File: config.mk
export PLATFORM = asap7
export DESIGN_NAME = instr_sequencer
export DESIGN_NICKNAME = d
export VERILOG_FILES = /design/src/rtl/cpu_pkg.sv /design/src/rtl/prog_mem.sv /design/src/rtl/instr_sequencer.sv
export SDC_FILE = /design/constraint.sdc
export NUM_CORES = 1
export LEC_CHECK = 0
export BUFFER_PORTS_ARGS = -buffer_cell BUFx2_ASAP7_75t_R
export CORE_ASPECT_RATIO = 2
export CORE_MARGIN = 3
export CORE_UTILIZATION = 30
export CORNER = TC
export CTS_CLUSTER_SIZE = 16
export DETAILED_ROUTE_END_ITERATION = 16
export PLACE_DENSITY = 0.45
export SLEW_MARGIN = 15
export SYNTH_ARGS = -nofsm -noshare
export SYNTH_HDL_FRONTEND = slang
export SYNTH_SLANG_ARGS = --single-unit
File: constraint.sdc
# times in ps, capacitances in fF
create_clock -name clock_tb -period 330 [get_ports clock_tb]
set_input_delay 33 -clock clock_tb [delete_from_list [all_inputs] [get_ports clock_tb]]
set_output_delay 33 -clock clock_tb [all_outputs]
set_load 1 [all_outputs]
File: src/rtl/cpu_pkg.sv
// cpu_pkg: opcode constants, instruction width and sequencer state enum shared by the CPU blocks
package cpu_pkg;
  localparam int IR_W = 9;
  localparam logic [2:0] OP_MV   = 3'b000;
  localparam logic [2:0] OP_MVI  = 3'b001;
  localparam logic [2:0] OP_ADD  = 3'b010;
  localparam logic [2:0] OP_SUB  = 3'b011;
  localparam logic [2:0] OP_MVO  = 3'b100;
  localparam logic [2:0] OP_HALT = 3'b111;
  typedef enum logic [1:0] {S_IDLE, S_FETCH, S_EXEC, S_HALT} seq_state_e;
endpackage

File: src/rtl/prog_mem.sv
// prog_mem: program store with synchronous write and asynchronous read; contents survive reset
module prog_mem #(
  parameter int ADDR_W = 4,
  parameter int IR_W = 9
) (
  input  logic              clock_tb,
  input  logic              we,
  input  logic [ADDR_W-1:0] waddr,
  input  logic [IR_W-1:0]   wdata,
  input  logic [ADDR_W-1:0] raddr,
  output logic [IR_W-1:0]   rdata
);
  logic [IR_W-1:0] mem [2**ADDR_W];
  always_ff @(posedge clock_tb)
    if (we) mem[waddr] <= wdata;
  assign rdata = mem[raddr];
endmodule

File: src/rtl/instr_sequencer.sv
// instr_sequencer: fetches instructions from prog_mem and steps the control unit through each one
module instr_sequencer
  import cpu_pkg::*;
#(
  parameter int ADDR_W = 4,
  parameter int IR_W = cpu_pkg::IR_W
) (
  input  logic              clock_tb,
  input  logic              resetn_tb,
  input  logic              start,
  input  logic              prog_we,
  input  logic [ADDR_W-1:0] prog_addr,
  input  logic [IR_W-1:0]   prog_data,
  input  logic              done,
  output logic [IR_W-1:0]   ir,
  output logic              run,
  output logic [1:0]        state,
  output logic [ADDR_W-1:0] pc,
  output logic              busy,
  output logic              halted,
  output logic              error
);
  seq_state_e fsm, fsm_nxt;
  logic [IR_W-1:0] rdata;
  logic idle_or_halt, is_halt;
  assign idle_or_halt = fsm == S_IDLE || fsm == S_HALT;
  assign is_halt = rdata[IR_W-1 -: 3] == OP_HALT;
  prog_mem #(.ADDR_W(ADDR_W), .IR_W(IR_W)) u_mem (
    .clock_tb(clock_tb),
    .we(prog_we && idle_or_halt),
    .waddr(prog_addr),
    .wdata(prog_data),
    .raddr(pc),
    .rdata(rdata)
  );
  always_ff @(posedge clock_tb or negedge resetn_tb)
    if (!resetn_tb) fsm <= S_IDLE;
    else fsm <= fsm_nxt;
  always_comb begin
    fsm_nxt = fsm;
    case (fsm)
      S_IDLE, S_HALT: fsm_nxt = start ? S_FETCH : fsm;
      S_FETCH:        fsm_nxt = is_halt ? S_HALT : S_EXEC;
      S_EXEC:         fsm_nxt = done ? S_FETCH : (state == 2'd3 ? S_HALT : S_EXEC);
      default:        fsm_nxt = S_IDLE;
    endcase
  end
  // done takes priority over the timeout on the last allowed step
  always_ff @(posedge clock_tb or negedge resetn_tb)
    if (!resetn_tb) begin
      ir <= '0;
      run <= 1'b0;
      state <= '0;
      pc <= '0;
      error <= 1'b0;
    end else begin
      case (fsm)
        S_IDLE: if (start) pc <= '0;
        S_HALT: if (start) begin
          pc <= '0;
          error <= 1'b0;
        end
        S_FETCH: begin
          ir <= rdata;
          run <= !is_halt;
          state <= '0;
        end
        S_EXEC: begin
          if (done) begin
            state <= '0;
            run <= 1'b0;
            pc <= pc + 1'b1;
          end else if (state != 2'd3) begin
            state <= state + 2'd1;
          end else begin
            error <= 1'b1;
            run <= 1'b0;
            state <= '0;
          end
        end
        default: ;
      endcase
    end
  assign busy = fsm == S_FETCH || fsm == S_EXEC;
  assign halted = fsm == S_HALT;
endmodule
==> results.tsv <==
stage	metric	value	unit
run_status	outcome	completed	
route	drt_iter0_drc	153	
global_route	track_usage	0.05494	
route	dr_total_vias	7680	
worst_setup_path	cp_slowest_stage_delay	71	ps
global_route	grt_pass1_wl	4.334	mm
worst_setup_path	ff2ff_setup_slack	8	ps
finish	drive_above_1_share	0.2701	
worst_setup_path	rr_worst_depth	8	
power_and_ir_drop	p_leak	107.9	nW
route	firstDrtPassIters	4	
timing	drv_slew	0	
logic_synthesis	synth_warnings	1	
global_route	grt_start_max_net_pins	50	
cts	cts_num_sinks	163	
route	route.detailed.drc	0	
timing	period_needed	321.6	ps
logic_synthesis	postSynthCellCount	884	
worst_setup_path	worstPathCellList	BUFx6f -> BUFx6f -> NAND2x1 -> OA211x2 -> OR3x1 -> AND3x1 -> OR3x1 -> OA21x2	
worst_setup_path	path_class	flip-flop to flip-flop	
die	start_util	0.3057	
hold_path	hold_depth	2	
worst_setup_path	cp.required	387	ps
global_route	grt-ovfl-total	0	
finish	finalCoreUtilization	0.3486	
placement	io_buffers	36	
worst_setup_path	cp-start-kind	flip-flop	
logic_synthesis	synth.distinct_cells	33	
worst_setup_path	slowest_stage	DFFASRHQNx1	
worst_setup_path	crit_path_max_fanout	49	
die	die_h	33.42	µm
timing	clock-skew-final	9.304	ps
cts	cts_root_buffer	BUFx8	
run	drv_cap	0	
cts	clk_latency	82	ps
cts	htree_levels	4	
logic_synthesis	synth_seq_cells	163	
cts	clk_pin_slew	15	ps
logic_synthesis	synthFlopType	DFFHQNx1	
cts	cts_setup_buffers	0	
power_and_ir_drop	p_total	3.220	mW
timing	fin_crit_sh	0.9745	
route	vias_per_cell	6.713	
route	m2_length	1.190	mm
worst_setup_path	worstSetupPathDepth	8	
logic_synthesis	syn_avg_cell_area	0.1276	µm²
timing	finalSetupTns	0	ps
die	core_area	368.9	µm²
timing	worstMarginPinSlew	114.9	ps
timing	timing.slew.headroom	0.6410	
logic_synthesis	ys_seq_area_frac	0.4362	
placement	place_congestion	0.5684	
route	wire_per_inst	2.641	µm
cts	cts_resized	0	
route	m3_length	1.634	mm
cts	cts_buffer_depth	2	
worst_setup_path	crit_arrival	379	ps
worst_setup_path	end_kind	flip-flop	
die	die_w	19.71	µm
route	drtAntennaViolNets	0	
cts	cts_tree	built	
die	fp-row-count	100	
placement	dp.final_hpwl	2.152	mm
finish	area_delta_synth_final	14.01	%
power_and_ir_drop	ir_worst_vdd	6.928	mV
cts	cts_buffers	17	
finish	fillerInstances	1783	
die	num_io_pins	37	
power_and_ir_drop	power_density	25040	mW/mm²
finish	nets	949	
timing	fmax	3.110	GHz
die	dieArea	658.6	µm²
worst_setup_path	crit_family	simple AND/OR/NAND/NOR gates	
hold_path	hp-class	input pin to flip-flop	
worst_setup_path	cp_num_buf_inv	2	
logic_synthesis	netlist_area	112.8	µm²
global_route	grt_pass1_vias	6886	
timing	hold_viol_final	0	
timing	setup-violations-final	0	
route	routed_wl	3.021	mm
logic_synthesis	postSynth.asyncResetShare	0.1166	
timing	rsz0062_at_grt	false	
finish	diodes	0	
route	wl_m4	138	µm
placed cells by master, fill, tap and decap left out, types with 2 or more instances in the layout:
| master | n |
|---|---|
| AND2x4 | 6 |
| INVx6 | 4 |
| AO33x2 | 6 |
| DFFASRHQNx1 | 19 |
| AO32x1 | 4 |
| DFFHQNx1 | 144 |
| BUFx16f | 16 |
| TIEHIx1 | 19 |
| INVx1 | 85 |
| AND3x1 | 34 |
| AND4x1 | 2 |
| NOR2x1 | 87 |
| OR4x1 | 2 |
| BUFx3 | 15 |
| BUFx24 | 3 |
| AO21x1 | 112 |
| OR3x1 | 36 |
| NAND2x2 | 3 |
| BUFx6f | 13 |
| INVx3 | 3 |
| BUFx2 | 43 |
| OA21x2 | 65 |
| OA211x2 | 55 |
| BUFx10 | 2 |
| NAND2x1 | 138 |
| OAI21x1 | 2 |
| AND5x1 | 3 |
| AND2x2 | 10 |
routing by layer:
layer  GRT usage  part of all wire  vias to the layer above
M1             -                 -                     3013
M7             0                 0                        -
M5       0.01341             0.019                        0
M2        0.1129              0.39                     4375
M3        0.1250              0.54                      267
M6             0                 0                        0
M4       0.01147             0.046                       25
flip-flops by register name (all words and copies together), names as in the netlist:
| register | flops |
|---|---|
| pc | 4 |
| run | 1 |
| u_mem.mem | 144 |
| fsm | 2 |
| ir | 9 |
| state | 2 |
| error | 1 |
worst register-to-register path: cells and delay by family, from the launching register on:
family / cells / stage delay, ps
AOI/OAI and AO/OA: 2 / 51
and+or+nand+nor: 4 / 112
buffers and inverters: 2 / 67
DFF: 1 / 71
cells in the mapped netlist, types with 3 or more instances:
master	number	area, µm²
AND2x2	10	0.8748
AO33x2	6	0.8748
BUFx2	39	2.843
NAND2x2	3	0.4374
NAND2x1	138	12.07
AO21x1	112	9.798
DFFHQNx1	144	41.99
DFFASRHQNx1	19	7.203
AND5x1	3	0.3499
NOR2x1	87	7.611
AO32x1	4	0.4666
OA211x2	55	6.415
BUFx6f	5	0.7290
AND3x1	34	2.974
INVx1	85	3.718
OR3x1	36	3.149
BUFx3	15	1.312
AND2x4	6	0.8748
OA21x2	65	6.634
cell families after synthesis:
logic type      Yosys count  share of synthesized area
simple gates            323                     0.2568
compound gates          248                     0.2222
flops                   163                     0.4362
buf+inv                 147                    0.08171
xor+xnor                  1                   0.001551
fa+ha+maj                 1                   0.001164
other cells               1                  0.0003878
per-stage QoR:
step / cell area (µm²) / instances / worst slack, ps / hold WS, ps
after floorplan: 113.6 / 902 / 38.19 / 11.84
after global placement: 119.8 / 1105 / 27.80 / 49.70
after detailed placement: 119.8 / 1105 / 25.18 / 49.46
after CTS: 128.6 / 1144 / 19.76 / 1.703
after global routing: 128.6 / 1144 / 3.810 / 2.857
final: 128.6 / 1144 / 8.429 / 4.480
area by class of cell:
class,count,area [µm²],area share
clock buffer,23,7.144,0.05556
clock inverter,9,1.108,0.008618
inverter,86,3.805,0.02960
multi-input combinational,573,54.33,0.4225
sequential,163,49.19,0.3826
tap,200,5.832,0.04536
tie,19,0.8311,0.006463
timing repair buffer,71,6.342,0.04933
repair_timing:
item,in CTS,in global routing
endpoints found under the setup margin,0,0
hold endpoints to repair,22,0
hold buffers,7,0
worst paths after layout:
path                                  from               to
max                                  pc[0]            ir[3]
min reg2reg                u_mem.mem[3][3]  u_mem.mem[3][3]
max in group asynchronous        resetn_tb         state[0]
min in group asynchronous        resetn_tb            ir[6]
min                           prog_data[2]  u_mem.mem[5][2]
max reg2reg                          pc[0]            ir[3]
report_power, final:
part / internal [mW] / total [mW] / leakage, nW / switching [mW]
Sequential: 1.12 / 1.33 / 36.1 / 0.213
Combinational: 0.636 / 1.14 / 59.5 / 0.500
Clock: 0.480 / 0.755 / 12.4 / 0.276
Total: 2.23 / 3.22 / 108 / 0.989
Power figures use the tool's default switching activity.
